===== src/rtl/grover_iter_ctrl.sv =====
// -----------------------------------------------------------------------------
// grover_iter_ctrl
//
// Sequencer for a complete Grover search over NUM_SAMPLE = 2^NUM_BIT signed
// Q1.6 amplitudes kept in an internal register file. A start request sets up a
// uniform superposition. The block then runs num_iter iterations. Each
// iteration is an oracle phase flip of the target amplitude followed by
// diffusion (inversion about the mean). A one-cycle done pulse marks the end of
// the run.
//
// Ports:
//   clk       in   rising-edge clock
//   rst_n     in   asynchronous active-low reset
//   start     in   run request, only honoured in IDLE
//   target    in   marked index, latched when start is accepted
//   num_iter  in   iteration count, latched when start is accepted
//   busy      out  high in every state except IDLE
//   done      out  one-cycle pulse in the DONE state
//   iter_cnt  out  number of completed iterations
//   rd_addr   in   read index
//   rd_data   out  amp[rd_addr], combinational
// -----------------------------------------------------------------------------
module grover_iter_ctrl #(
  parameter int unsigned NUM_BIT  = 3,
  parameter int unsigned AMP_W    = 8,
  parameter int unsigned ITER_W   = 4,
  parameter int          INIT_AMP = 23
) (
  input  logic                    clk,
  input  logic                    rst_n,
  input  logic                    start,
  input  logic [NUM_BIT-1:0]      target,
  input  logic [ITER_W-1:0]       num_iter,
  output logic                    busy,
  output logic                    done,
  output logic [ITER_W-1:0]       iter_cnt,
  input  logic [NUM_BIT-1:0]      rd_addr,
  output logic signed [AMP_W-1:0] rd_data
);

  localparam int unsigned NUM_SAMPLE = 1 << NUM_BIT;
  // Wide enough to hold the sum of NUM_SAMPLE amplitudes without overflow.
  localparam int unsigned SUM_W      = AMP_W + NUM_BIT;
  // Two guard bits for 2*mean - amp and for negating the most negative value.
  localparam int unsigned EXT_W      = AMP_W + 2;

  localparam logic [2:0] StIdle  = 3'd0;
  localparam logic [2:0] StInit  = 3'd1;
  localparam logic [2:0] StPhase = 3'd2;
  localparam logic [2:0] StSum   = 3'd3;
  localparam logic [2:0] StMean  = 3'd4;
  localparam logic [2:0] StDiff  = 3'd5;
  localparam logic [2:0] StDone  = 3'd6;

  // Clamp an EXT_W-bit signed value into the AMP_W-bit signed range. The value
  // fits when the top three bits (the sign and both guard bits) all agree.
  function automatic logic [AMP_W-1:0] sat(input logic [EXT_W-1:0] v);
    logic [2:0] top;
    top = v[EXT_W-1 -: 3];
    if (top == 3'b000 || top == 3'b111) begin
      sat = v[AMP_W-1:0];
    end else if (v[EXT_W-1]) begin
      sat = {1'b1, {(AMP_W-1){1'b0}}};
    end else begin
      sat = {1'b0, {(AMP_W-1){1'b1}}};
    end
  endfunction

  // ---------------------------------------------------------------------------
  // State
  // ---------------------------------------------------------------------------
  logic [2:0]              state_q, state_d;
  logic signed [AMP_W-1:0] amp_q [NUM_SAMPLE];
  logic signed [AMP_W-1:0] amp_d [NUM_SAMPLE];
  logic [NUM_BIT-1:0]      idx_q, idx_d;
  logic signed [SUM_W-1:0] sum_q, sum_d;
  logic signed [AMP_W-1:0] mean_q, mean_d;
  logic [ITER_W-1:0]       iter_cnt_q, iter_cnt_d;
  logic [NUM_BIT-1:0]      target_q, target_d;
  logic [ITER_W-1:0]       num_iter_q, num_iter_d;

  // Datapath temporaries
  logic [AMP_W-1:0]        cur_amp;
  logic [AMP_W-1:0]        tgt_amp;
  logic [EXT_W-1:0]        phase_val;
  logic [EXT_W-1:0]        diff_val;
  logic [ITER_W-1:0]       iter_next;

  always_comb begin
    cur_amp   = amp_q[idx_q];
    tgt_amp   = amp_q[target_q];
    // Negate in the extended width so that -(-128) becomes +128 before clamping.
    phase_val = -{{2{tgt_amp[AMP_W-1]}}, tgt_amp};
    // 2*mean - amp, computed without loss and then clamped.
    diff_val  = {mean_q[AMP_W-1], mean_q, 1'b0} - {{2{cur_amp[AMP_W-1]}}, cur_amp};
    iter_next = iter_cnt_q + ITER_W'(1);
  end

  // ---------------------------------------------------------------------------
  // Next-state logic
  // ---------------------------------------------------------------------------
  always_comb begin
    state_d    = state_q;
    amp_d      = amp_q;
    idx_d      = idx_q;
    sum_d      = sum_q;
    mean_d     = mean_q;
    iter_cnt_d = iter_cnt_q;
    target_d   = target_q;
    num_iter_d = num_iter_q;

    case (state_q)
      StIdle: begin
        if (start) begin
          target_d   = target;
          num_iter_d = num_iter;
          state_d    = StInit;
        end
      end

      StInit: begin
        for (int i = 0; i < NUM_SAMPLE; i++) begin
          amp_d[i] = AMP_W'(INIT_AMP);
        end
        iter_cnt_d = '0;
        idx_d      = '0;
        state_d    = (num_iter_q == '0) ? StDone : StPhase;
      end

      StPhase: begin
        amp_d[target_q] = sat(phase_val);
        // The accumulator is cleared here because SUM is only entered from PHASE.
        sum_d           = '0;
        idx_d           = '0;
        state_d         = StSum;
      end

      StSum: begin
        sum_d = sum_q + {{NUM_BIT{cur_amp[AMP_W-1]}}, cur_amp};
        idx_d = idx_q + NUM_BIT'(1);
        if (idx_q == '1) begin
          state_d = StMean;
        end
      end

      StMean: begin
        // Arithmetic shift floors toward -inf. The result always fits in AMP_W
        // bits because it is the mean of AMP_W-bit values.
        mean_d  = AMP_W'(sum_q >>> NUM_BIT);
        idx_d   = '0;
        state_d = StDiff;
      end

      StDiff: begin
        amp_d[idx_q] = sat(diff_val);
        idx_d        = idx_q + NUM_BIT'(1);
        if (idx_q == '1) begin
          iter_cnt_d = iter_next;
          state_d    = (iter_next == num_iter_q) ? StDone : StPhase;
        end
      end

      StDone: begin
        state_d = StIdle;
      end

      default: begin
        state_d = StIdle;
      end
    endcase
  end

  // ---------------------------------------------------------------------------
  // Registers
  // ---------------------------------------------------------------------------
  always_ff @(posedge clk or negedge rst_n) begin
    if (!rst_n) begin
      state_q    <= StIdle;
      idx_q      <= '0;
      sum_q      <= '0;
      mean_q     <= '0;
      iter_cnt_q <= '0;
      target_q   <= '0;
      num_iter_q <= '0;
      for (int i = 0; i < NUM_SAMPLE; i++) begin
        amp_q[i] <= '0;
      end
    end else begin
      state_q    <= state_d;
      idx_q      <= idx_d;
      sum_q      <= sum_d;
      mean_q     <= mean_d;
      iter_cnt_q <= iter_cnt_d;
      target_q   <= target_d;
      num_iter_q <= num_iter_d;
      for (int i = 0; i < NUM_SAMPLE; i++) begin
        amp_q[i] <= amp_d[i];
      end
    end
  end

  // ---------------------------------------------------------------------------
  // Outputs
  // ---------------------------------------------------------------------------
  assign busy     = (state_q != StIdle);
  assign done     = (state_q == StDone);
  assign iter_cnt = iter_cnt_q;
  assign rd_data  = amp_q[rd_addr];

endmodule


===== config.mk =====
export PLATFORM = ihp-sg13g2
export DESIGN_NAME = grover_iter_ctrl
export DESIGN_NICKNAME = d
export VERILOG_FILES = /design/src/rtl/grover_iter_ctrl.sv
export SDC_FILE = /design/constraint.sdc
export NUM_CORES = 1
export LEC_CHECK = 0
export ABC_AREA = 1
export CAP_MARGIN = 20
export CORE_AREA = 18 18 211 214
export DETAILED_ROUTE_END_ITERATION = 10
export DIE_AREA = 0 0 229 232
export DONT_BUFFER_PORTS = 1
export GPL_TIMING_DRIVEN = 0
export PLACE_DENSITY_LB_ADDON = 0.25
export SYNTH_ARGS = -nofsm -noshare
export SYNTH_HDL_FRONTEND = slang
export SYNTH_SLANG_ARGS = --single-unit

===== constraint.sdc =====
create_clock -name clk -period 2 [get_ports clk]
set_input_delay 0.2 -clock clk [delete_from_list [all_inputs] [get_ports clk]]
set_output_delay 0.2 -clock clk [all_outputs]
set_load 0.1 [all_outputs]

==> results of run 1 <==
per-stage QoR:
stage / TNS (ns) / utilization [%] / setup WS [ns] / total power (uW) / std cells
2_1_floorplan: 0 / - / 0.05022 / 2800 / 1198
3_3_place_gp: -28.47 / 39.66 / -0.5000 / 2826 / 1198
3_5_place_dp: -69.59 / 41.04 / -1.074 / 2829 / 1269
4_1_cts: -13.48 / 47.62 / -0.2586 / 4718 / 1414
5_1_grt: -27.77 / 49.01 / -0.4962 / 4799 / 1461
6_report: -17.42 / 49.01 / -0.3321 / 4704 / 1461
path summary, 6_finish.rpt:
check                      slack, ns  cells after the start                   endpoint                   from
setup reg to reg               -0.33                     29      amp_q[41]$_DFFE_PN0P_   idx_q[0]$_DFFE_PN0P_
hold reg to reg                 0.29                      2      mean_q[0]$_DFFE_PN0P_  mean_q[0]$_DFFE_PN0P_
setup / recovery               -0.33                     29      amp_q[41]$_DFFE_PN0P_   idx_q[0]$_DFFE_PN0P_
min in group clk                0.03                      1  num_iter_q[1]$_DFFE_PN0P_            num_iter[1]
max in group asynchronous       1.91                      0      amp_q[50]$_DFFE_PN0P_                  rst_n
hold / removal                  0.01                      0       sum_q[9]$_DFFE_PN0P_                  rst_n
cells by family after synthesis:
family / count (synthesis) / share of synthesized area [%]
xor gates and xnor gates: 21 / 2.072
AOI/OAI and AO/OA: 448 / 28.39
DFF: 100 / 33.30
buffers and inverters: 209 / 11.41
and+or+nand+nor: 416 / 24.34
muxes: 4 / 0.4933
repair_timing:
action | in CTS | in global routing
setup buffers | 127 | 63
pin swaps | 69 | 58
hold endpoints to repair | 2 | 2
cloned | 0 | 0
endpoints found under the setup margin | 81 | 78
hold buffers | 2 | 2
gates resized for setup | 110 | 56
state kept, by name (all words and copies together), names as in the netlist:
| signal | flops |
|---|---|
| amp_q | 64 |
| sum_q | 11 |
| mean_q | 8 |
| iter_cnt | 4 |
| num_iter_q | 4 |
| idx_q | 3 |
| state_q | 3 |
| target_q | 3 |
power groups by stage:
stage / registers [uW] / clock network (uW) / logic [uW]
6_report: 2680 / 1890 / 132
5_1_grt: 2680 / 1980 / 137
4_1_cts: 2680 / 1910 / 126
3_5_place_dp: 2710 / 0 / 123
3_3_place_gp: 2710 / 0 / 119
2_1_floorplan: 2710 / 0 / 91.7
synthesized netlist by cell type, types with 10 or more instances:
cell type        count  share of area, %
sg13g2_o21ai_1     137               8.4
sg13g2_nor2_2       14               1.0
sg13g2_nand3_1      83               5.1
sg13g2_xnor2_1      16               1.6
sg13g2_buf_1        57               2.8
sg13g2_dfrbpq_1    100                33
sg13g2_nand2_2      46               3.4
sg13g2_buf_2        13              0.80
sg13g2_buf_8        10               1.6
sg13g2_nand2_1     130               6.4
sg13g2_nor2_1       81               4.0
sg13g2_inv_1       106               3.9
sg13g2_a21oi_1     252                16
sg13g2_a22oi_1      57               4.2
sg13g2_nand2b_1     19               1.2
metal layers:
| layer | GRT usage (%) | share of wire [%] | vias up |
|---|---|---|---|
| Metal3 | 18.90 | 42 | 794 |
| Metal4 | 2.406 | 15 | 105 |
| Metal2 | 26.54 | 41 | 4654 |
| Metal1 | - | - | 4673 |
| Metal5 | 0.5743 | 2.5 | - |
worst reg2reg max path: cells and delay by family, from the launching register on:
family / cells / stage delay (ns)
buffers and inverters: 8 / 0.74
xor gates and xnor gates: 1 / 0.11
and+or+nand+nor: 18 / 1.02
AOI/OAI and AO/OA: 2 / 0.16
DFF: 1 / 0.21
layout make-up:
type                    instances  area [um2]
plain buffers                  77       765.7
clock buffers                  17       749.3
clock inverters                12       65.32
fillers                      2233       18920
inverters                     124       818.3
multi-input cells             889        8406
flip-flops and latches        100        4910
repair buffers                242        2473
==> impl_metrics.py, run 1 <==
metrics = {
    "run_status": {
        "outcome": "finished with violations",
        "violations": "max-fanout violations, negative setup slack",
    },
    "sta": {
        "finalHoldViolations": 0,
        "max_slew_margin_pct": 61.64,
        "report.final.setup_viol": 69,
        "timing.final.max_slew_violations": 0,
        "worst_tran_pin_value_ns": 0.9619,
        "maxClockFrequency_mhz": 428.8,
        "finalHoldWorstSlack_ns": 0.01377,
        "post-route-min-period_ns": 2.332,
        "drv_fanout": 1,
        "worst_slack_ns": -0.3321,
        "post-route-period-util_pct": 116.6,
        "skew_ns": 0.008046,
        "grt_setup_unrepaired": "yes",
    },
    "routing": {
        "ant_nets": 0,
        "detailedRoute.firstPassIterationCount": 5,
        "routed-wl-metal4_um": 7139,
        "routedWlPerCell_um": 33.65,
        "wirelength_um": 49170,
        "vias_per_cell": 6.999,
        "dr.first_iter.drc_count": 1165,
        "metal3WireLength_um": 20840,
        "drcViolationCount": 0,
        "vias": 10230,
        "wl_metal2_um": 19960,
    },
    "power_and_ir_drop": {
        "switching_share_pct": 16.53,
        "vdd.ir_drop.worst_mv": 9.427,
        "power.sequential.fraction_pct": 57.0,
        "p_int_uw": 3925,
        "total_switching_power_uw": 777.6,
        "powerDensity_nw_per_um2": 258.6,
        "share_comb_of_total_power_pct": 2.8,
        "leakage_power_uw": 1.294,
        "clockPowerShare_pct": 40.2,
    },
    "run": {
        "reported_max_cap_violation_count": 0,
    },
    "clock_network": {
        "clk_path_buf_depth": 2,
        "cts_made_buffers": 17,
        "clk-insertion-delay-late_ns": 0.31,
        "cts_tree": "built",
        "clock-sinks": 100,
        "clockRootBuffer": "sg13g2_buf_8",
        "clkTransAtPathRegs_ns": 0.03,
        "h_tree_levels": 4,
    },
    "global_routing": {
        "gr-total-overflow": 0,
        "grt_pass1_wl_um": 70060,
        "antenna_found_initial": 0,
        "via_count_of_the_first_global_routing_pass": 9363,
        "grt_max_degree": 101,
        "grt_util_all_layers_pct": 11.89,
    },
    "critical_path": {
        "worst_path_max_delay_cell": "sg13g2_dfrbpq_2",
        "largest_stage_delay_worst_path_ns": 0.21,
        "critPathBufInv": 8,
        "path_class": "reg2reg",
        "crit_family": "simple AND/OR/NAND/NOR gates",
        "timing.critical_path.to_type": "flop",
        "path_common_cell": "sg13g2_nand2_2",
        "critical_path.startpoint_type": "flop",
        "crit_fanout": 8,
        "worst_ep_required_time_ns": 2.18,
        "critical_path_arrival_ns": 2.51,
    },
    "synth": {
        "count_of_cell_types_in_the_netlist": 36,
        "postSynthAreaPerCell_um2": 12.28,
        "postSynth.topFlopCell": "sg13g2_dfrbpq_1",
        "syn-cell-area_um2": 14710,
        "synth.net_count": 1211,
        "synth-seq-cells": 100,
        "yosysSeqAreaShare_pct": 33.30,
        "synth_cells": 1198,
        "synthesis.yosys.warnings": 1,
    },
    "place": {
        "detailed_place_hpwl_um": 34640,
        "place_area_um2": 15230,
        "routability_cong": 0.5749,
        "placement.io_buffers": 0,
    },
    "floorplan": {
        "io_pins": 27,
        "die_height_um": 232,
        "die_w_um": 229,
        "tap-cell-count": 0,
        "rows": 51,
        "core_um2": 37110,
        "floorplan.die_area_um2": 53130,
        "initial_utilization_pct": 39.66,
    },
    "cells_and_area": {
        "antenna_cells": 0,
        "area_growth_syn_to_layout_pct": 23.60,
        "final_common_cell": "sg13g2_buf_1",
        "layout-drive-gt1-share_pct": 16.63,
        "finalNetCount": 1464,
        "postLayoutCellArea_um2": 18190,
        "final_cell_mix": "243 x sg13g2_buf_1, 228 x sg13g2_a21oi_1, 137 x sg13g2_o21ai_1",
    },
    "min_path": {
        "min_path_type": "in2async",
    },
}
Note: power is estimated with default switching activity, not from simulation.
==> inputs of run 2 (changes only) <==
==> constraint.sdc (replaced) <==
create_clock -name clk -period 2.9 [get_ports clk]
set_input_delay 0.29 -clock clk [delete_from_list [all_inputs] [get_ports clk]]
set_output_delay 0.29 -clock clk [all_outputs]
set_load 0.1 [all_outputs]
==> impl_metrics.py, run 2 (synthesis gave the netlist of run 1 again) <==
metrics = {
    "run_status": {
        "outcome": "finished with violations",
        "violations": "max-fanout violations",
    },
    "cells_and_area": {
        "area_growth_syn_to_layout_pct": 9.778,
        "post-route-util_pct": 43.53,
        "top_flop_regs": "amp_q x64, sum_q x11, mean_q x8",
        "area.sequential_um2": 4899,
        "finalNetCount": 1308,
        "final_common_cell": "sg13g2_a21oi_1",
        "layout-drive-gt1-share_pct": 11.19,
        "layout.filler_cells": 2374,
        "antenna_cells": 0,
        "footprint_of_the_multi_input_gates_um2": 8143,
        "top_register": "amp_q",
        "final_cell_mix": "252 x sg13g2_a21oi_1, 137 x sg13g2_o21ai_1, 130 x sg13g2_nand2_1",
        "largest_register_ff_count": 64,
    },
    "run": {
        "reported_max_cap_violation_count": 0,
    },
    "floorplan": {
        "initial_utilization_pct": 39.66,
        "rows": 51,
        "die_w_um": 229,
        "floorplan.die_area_um2": 53130,
        "tap-cell-count": 0,
        "core_um2": 37110,
        "die_height_um": 232,
        "io_pins": 27,
    },
    "sta": {
        "skew_ns": 0.007443,
        "finalHoldViolations": 0,
        "timing.final.max_slew_violations": 0,
        "maxClockFrequency_mhz": 366.2,
        "max_slew_margin_pct": 46.89,
        "post-route-period-util_pct": 94.17,
        "post-route-min-period_ns": 2.731,
        "report.final.setup_viol": 0,
        "grt_setup_unrepaired": "no",
        "worst_tran_pin_value_ns": 1.332,
        "worst_slack_ns": 0.1689,
        "drv_fanout": 1,
    },
    "clock_network": {
        "clk-insertion-delay-late_ns": 0.31,
        "clk_path_buf_depth": 2,
        "cts_made_buffers": 17,
        "h_tree_levels": 4,
        "cts_tree": "built",
        "clkTransAtPathRegs_ns": 0.03,
        "clockRootBuffer": "sg13g2_buf_8",
        "clock-sinks": 100,
    },
    "critical_path": {
        "crit_fanout": 8,
        "setup.reg_to_reg.worst_slack_ns": 0.17,
        "timing.critical_path.to_type": "flop",
        "path_class": "reg2reg",
        "worst_ep_required_time_ns": 3.08,
        "critical_path_arrival_ns": 2.91,
        "reg2reg_depth": 22,
        "crit_family": "simple AND/OR/NAND/NOR gates",
        "worstPathCellList": "inv_2 -> nor2_2 -> nand2_2 -> inv_4 -> buf_2 -> a22oi_1 -> and4_1 -> buf_8 -> buf_2 -> nor2b_2 -> nand3_1 -> nand2b_2 -> nor2_2 -> nand2_2 -> or2_1 -> buf_4 -> buf_2 -> buf_2 -> buf_1 -> nand3_1 -> a21oi_1 -> a21oi_1",
        "timing.rr.start": "target_q[1]$_DFFE_PN0P_",
        "worst_path_max_delay_cell": "sg13g2_dfrbpq_1",
        "path_common_cell": "sg13g2_buf_2",
        "critPathLaunch": "target_q[1]$_DFFE_PN0P_",
        "critPathBufInv": 9,
        "r2r_end": "amp_q[26]$_DFFE_PN0P_",
        "critical_path.startpoint_type": "flop",
        "cp.depth": 22,
        "largest_stage_delay_worst_path_ns": 0.20,
    },
    "global_routing": {
        "grt_util_all_layers_pct": 11.27,
        "grt_max_degree": 101,
        "gr-total-overflow": 0,
        "antenna_found_initial": 0,
        "via_count_of_the_first_global_routing_pass": 8864,
        "grt_pass1_wl_um": 66280,
    },
    "place": {
        "routability_cong": 0.5749,
        "placement.io_buffers": 0,
        "detailed_place_hpwl_um": 34640,
        "detailedPlace.worstSlack_ns": -0.1741,
    },
    "routing": {
        "dr.first_iter.drc_count": 955,
        "wirelength_um": 45880,
        "detailedRoute.firstPassIterationCount": 5,
        "vias_per_cell": 7.188,
        "drcViolationCount": 0,
        "ant_nets": 0,
        "vias": 9380,
        "routedWlPerCell_um": 35.16,
    },
    "min_path": {
        "min_path_type": "in2async",
    },
    "power_and_ir_drop": {
        "vdd.ir_drop.worst_mv": 4.640,
        "powerDensity_nw_per_um2": 200.6,
        "leakage_power_uw": 1.381,
    },
}
## run 2: changes by cell type in the layout (fill, tap and decap cells not counted), sizes merged
cell and change:
buf -152, dlygate4sd3 -4
## run 2: worst max path at each step
stage / endpoint / slack [ns]
after global placement: amp_q[3]$_DFFE_PN0P_ / 0.40
final: amp_q[26]$_DFFE_PN0P_ / 0.17
after global routing: amp_q[10]$_DFFE_PN0P_ / 0.01
after CTS: amp_q[42]$_DFFE_PN0P_ / 0.01
after floorplan: amp_q[17]$_DFFE_PN0P_ / 0.95
after detailed placement: amp_q[11]$_DFFE_PN0P_ / -0.17
## run 2: layer usage
layer   vias to the layer above  GRT usage, %  wire (um)
Metal1                     4356             -          -
Metal2                     4263         24.97      18540
Metal3                      681         18.60      20230
Metal4                       80         1.833       6097
Metal5                        -        0.3565       1011
## run 2: timing repair
item / 4_1_cts / 5_1_grt
resized for setup: 6 / 12
pin swaps: 3 / 4
hold buffers: 0 / 0
setup endpoints to repair: 58 / 58
setup buffers: 6 / 1
## run 2: metrics by stage
stage	cells	total power [uW]	cell area (um2)	setup TNS (ns)	hold slack, ns
floorplan	1198	1931	14710	0	0.2679
global placement	1198	1949	14710	0	0.2812
detailed placement	1269	1951	15230	-6.503	0.2836
CTS	1304	3252	16110	0	0.07368
global route	1305	3306	16150	0	0.06953
finish	1305	3241	16150	0	0.1021
## run 2: layout make-up
type,count,share of cell area [%]
Clock buffer,17,4.639
Sequential cell,100,30.33
Inverter,124,4.807
Timing Repair Buffer,78,3.830
Buffer,85,5.582
Clock inverter,12,0.4044
Multi-Input combinational cell,889,50.41
## run 2: where the power goes
| group | total [uW] | internal, uW | switching [uW] |
|---|---|---|---|
| registers | 1850 | 1850 | 0 |
| logic | 87.5 | 14.7 | 72.7 |
| clock network | 1300 | 839 | 464 |
| total | 3240 | 2700 | 536 |
==> inputs of run 3 (changes only) <==
--- a/config.mk
+++ b/config.mk
@@ -5,11 +5,10 @@
 export SDC_FILE = /design/constraint.sdc
 export NUM_CORES = 1
 export LEC_CHECK = 0
-export ABC_AREA = 1
 export CAP_MARGIN = 20
-export CORE_AREA = 18 18 211 214
+export CORE_AREA = 18 18 207 210
 export DETAILED_ROUTE_END_ITERATION = 10
-export DIE_AREA = 0 0 229 232
+export DIE_AREA = 0 0 225 228
 export DONT_BUFFER_PORTS = 1
 export GPL_TIMING_DRIVEN = 0
 export PLACE_DENSITY_LB_ADDON = 0.25
==> impl_metrics.py, run 3 <==
metrics = {
    "run_status": {
        "outcome": "finished with violations",
        "violations": "max-fanout violations",
    },
    "power_and_ir_drop": {
        "total_switching_power_uw": 3817,
        "power.sequential.fraction_pct": 33.1,
        "leakage_power_uw": 1.346,
        "switching_share_pct": 41.32,
        "share_comb_of_total_power_pct": 53.0,
        "powerDensity_nw_per_um2": 601.9,
        "p_int_uw": 5419,
        "clockPowerShare_pct": 14.0,
        "vdd.ir_drop.worst_mv": 14.55,
    },
    "global_routing": {
        "grt_util_all_layers_pct": 9.947,
        "grt_max_degree": 101,
        "grt_pass1_wl_um": 56590,
        "gr-total-overflow": 0,
        "antenna_found_initial": 0,
        "via_count_of_the_first_global_routing_pass": 7440,
    },
    "critical_path": {
        "setup.reg_to_reg.worst_slack_ns": 0.19,
        "r2r_end": "amp_q[16]$_DFFE_PN0P_",
        "critPathLaunch": "idx_q[2]$_DFFE_PN0P_",
        "path_class": "reg2reg",
        "critical_path_arrival_ns": 2.89,
        "critical_path_end": "amp_q[16]$_DFFE_PN0P_",
        "timing.critical_path.to_type": "flop",
        "timing.rr.start": "idx_q[2]$_DFFE_PN0P_",
        "reg2reg_depth": 17,
        "worst_ep_required_time_ns": 3.08,
        "crit_fanout": 8,
        "critical_path.startpoint_type": "flop",
    },
    "sta": {
        "maxClockFrequency_mhz": 369.3,
        "post-route-min-period_ns": 2.708,
        "finalHoldWorstSlack_ns": 0.09942,
        "drv_fanout": 1,
        "worst_tran_pin_value_ns": 0.8560,
        "skew_ns": 0.009103,
        "post-route-period-util_pct": 93.38,
        "worst_slack_ns": 0.1920,
        "grt_setup_unrepaired": "no",
        "report.final.setup_viol": 0,
        "timing.final.max_slew_violations": 0,
        "finalHoldViolations": 0,
        "max_slew_margin_pct": 65.86,
    },
    "cells_and_area": {
        "area_growth_syn_to_layout_pct": 8.727,
        "largest_register_ff_count": 64,
        "finalNetCount": 1024,
        "antenna_cells": 0,
        "final_cell_mix": "121 x sg13g2_buf_1, 116 x sg13g2_o21ai_1, 100 x sg13g2_dfrbpq_1",
        "top_register": "amp_q",
        "layout-drive-gt1-share_pct": 6.268,
        "top_flop_regs": "amp_q x64, sum_q x11, mean_q x8",
        "layout.filler_cells": 2200,
        "final_common_cell": "sg13g2_buf_1",
    },
    "place": {
        "placement.io_buffers": 0,
        "routability_cong": 0.4883,
        "detailed_place_hpwl_um": 28390,
        "detailedPlace.worstSlack_ns": -0.03269,
    },
    "floorplan": {
        "die_height_um": 228,
        "io_pins": 27,
        "initial_utilization_pct": 39.59,
        "floorplan.die_area_um2": 51300,
        "rows": 50,
        "tap-cell-count": 0,
        "die_w_um": 225,
        "core_um2": 35650,
    },
    "synth": {
        "count_of_cell_types_in_the_netlist": 38,
        "netlist.area_leader.share_pct": 34.71,
        "post-synth-top-area-cell": "sg13g2_dfrbpq_1",
        "syn-cell-area_um2": 14120,
        "ys_top_cells_by_area": "sg13g2_dfrbpq_1 35%, sg13g2_mux4_1 7.8%, sg13g2_o21ai_1 7.5%",
        "postSynth.topFlopCell": "sg13g2_dfrbpq_1",
        "synth.mux.area_fraction_pct": 14.51,
        "postSynthAreaPerCell_um2": 15.05,
        "synth_common_cells": "116 x sg13g2_o21ai_1, 100 x sg13g2_dfrbpq_1, 78 x sg13g2_a21oi_1",
        "synth_cells": 938,
        "synth_xor_xnor_area_share_pct": 2.160,
        "synth_compound_gate_area_share_pct": 23.53,
        "yosysMostFrequentCell": "sg13g2_o21ai_1",
        "synth_comb_area_leader": "compound AO/OA/AOI/OAI gates",
        "synthesis.yosys.warnings": 1,
        "simple_gate_share_of_the_synthesized_area_pct": 16.24,
        "synth.net_count": 951,
        "synth-seq-cells": 100,
        "yosysSeqAreaShare_pct": 34.71,
    },
    "min_path": {
        "min_path_type": "in2async",
    },
    "clock_network": {
        "cts_made_buffers": 17,
        "clk_path_buf_depth": 2,
        "clk-insertion-delay-late_ns": 0.31,
        "clkTransAtPathRegs_ns": 0.03,
        "h_tree_levels": 4,
        "clock-sinks": 100,
        "clockRootBuffer": "sg13g2_buf_8",
        "cts_tree": "built",
    },
    "run": {
        "reported_max_cap_violation_count": 0,
    },
    "routing": {
        "vias_per_cell": 7.443,
        "wirelength_um": 37950,
        "detailedRoute.firstPassIterationCount": 5,
        "routedWlPerCell_um": 37.17,
        "drcViolationCount": 0,
        "vias": 7599,
        "dr.first_iter.drc_count": 599,
        "ant_nets": 0,
    },
}
run 3: through the flow:
stage | instances | utilization (%) | power (uW) | TNS (ns) | instance area, um2
CTS | 1019 | 42.95 | 9156 | 0 | 15310
global route | 1021 | 43.05 | 9757 | 0 | 15350
finish | 1021 | 43.05 | 9237 | 0 | 15350
detailed placement | 989 | 40.63 | 7840 | -0.09445 | 14490
floorplan | 938 | - | 6458 | 0 | 14120
global placement | 938 | 39.59 | 7630 | 0 | 14120
run 3: how the worst min path moves through the flow:
stage,start,to,slack (ns),cells past startpoint
floorplan,sum_q[10]$_DFFE_PN0P_,sum_q[10]$_DFFE_PN0P_,0.26,2
global placement,sum_q[10]$_DFFE_PN0P_,sum_q[10]$_DFFE_PN0P_,0.27,2
detailed placement,sum_q[10]$_DFFE_PN0P_,sum_q[10]$_DFFE_PN0P_,0.28,2
CTS,target[1],target_q[1]$_DFFE_PN0P_,0.1,1
global route,num_iter[1],num_iter_q[1]$_DFFE_PN0P_,0.08,1
finish,rst_n,mean_q[5]$_DFFE_PN0P_,0.1,0
run 3: repair_timing:
action,in CTS,in global routing
endpoints found under the hold margin,0,0
setup buffers,1,2
pin swaps,0,1
gates cloned,0,0
setup endpoints to repair,22,41
gates resized for setup,1,6
hold buffers,0,0
run 3: area by class of cell:
| type | count | area [um2] | area share [%] |
|---|---|---|---|
| Multi-Input combinational cell | 686 | 7980 | 51.99 |
| Buffer | 103 | 968.9 | 6.313 |
| Clock buffer | 17 | 749.3 | 4.882 |
| Clock inverter | 12 | 65.32 | 0.4256 |
| Inverter | 49 | 279.4 | 1.821 |
| Timing Repair Buffer | 54 | 406.4 | 2.648 |
| Sequential cell | 100 | 4899 | 31.92 |
run 3: routing by layer:
metal	GRT usage, %	vias up	wire length, um
Metal2	23.65	3600	17190
Metal3	16.33	340	17700
Metal5	0.06046	-	195
Metal1	-	3640	-
Metal4	0.6594	19	2859
run 3: power by group through the flow:
| stage | clock, uW | combinational (uW) | sequential, uW |
|---|---|---|---|
| floorplan | 0 | 3560 | 2900 |
| finish | 1290 | 4890 | 3050 |
| CTS | 1310 | 4810 | 3040 |
| global route | 1360 | 5290 | 3100 |
| global placement | 0 | 4570 | 3060 |
| detailed placement | 0 | 4790 | 3050 |
run 3: worst max-delay path, stage by stage, from the launching register on:
cell	delay (ns)
sg13g2_dfrbpq_1	0.19
sg13g2_buf_8	0.09
sg13g2_buf_8	0.07
sg13g2_buf_2	0.16
sg13g2_mux2_1	0.20
sg13g2_mux2_1	0.16
sg13g2_a221oi_1	0.19
sg13g2_buf_2	0.13
sg13g2_buf_1	0.17
sg13g2_and3_1	0.18
sg13g2_nor4_2	0.04
sg13g2_a221oi_1	0.16
sg13g2_a221oi_1	0.09
sg13g2_nor3_2	0.24
sg13g2_a21o_1	0.15
sg13g2_buf_2	0.17
sg13g2_o21ai_1	0.11
sg13g2_a21oi_1	0.09
run 3: logic make-up (layout without fill, tap and decap cells):
logic type	Yosys count	count (layout)
AOI/OAI and AO/OA	323	323
xor gates and xnor gates	21	21
buffers and inverters	152	235
DFF	100	100
muxes	81	81
and+or+nand+nor	261	261
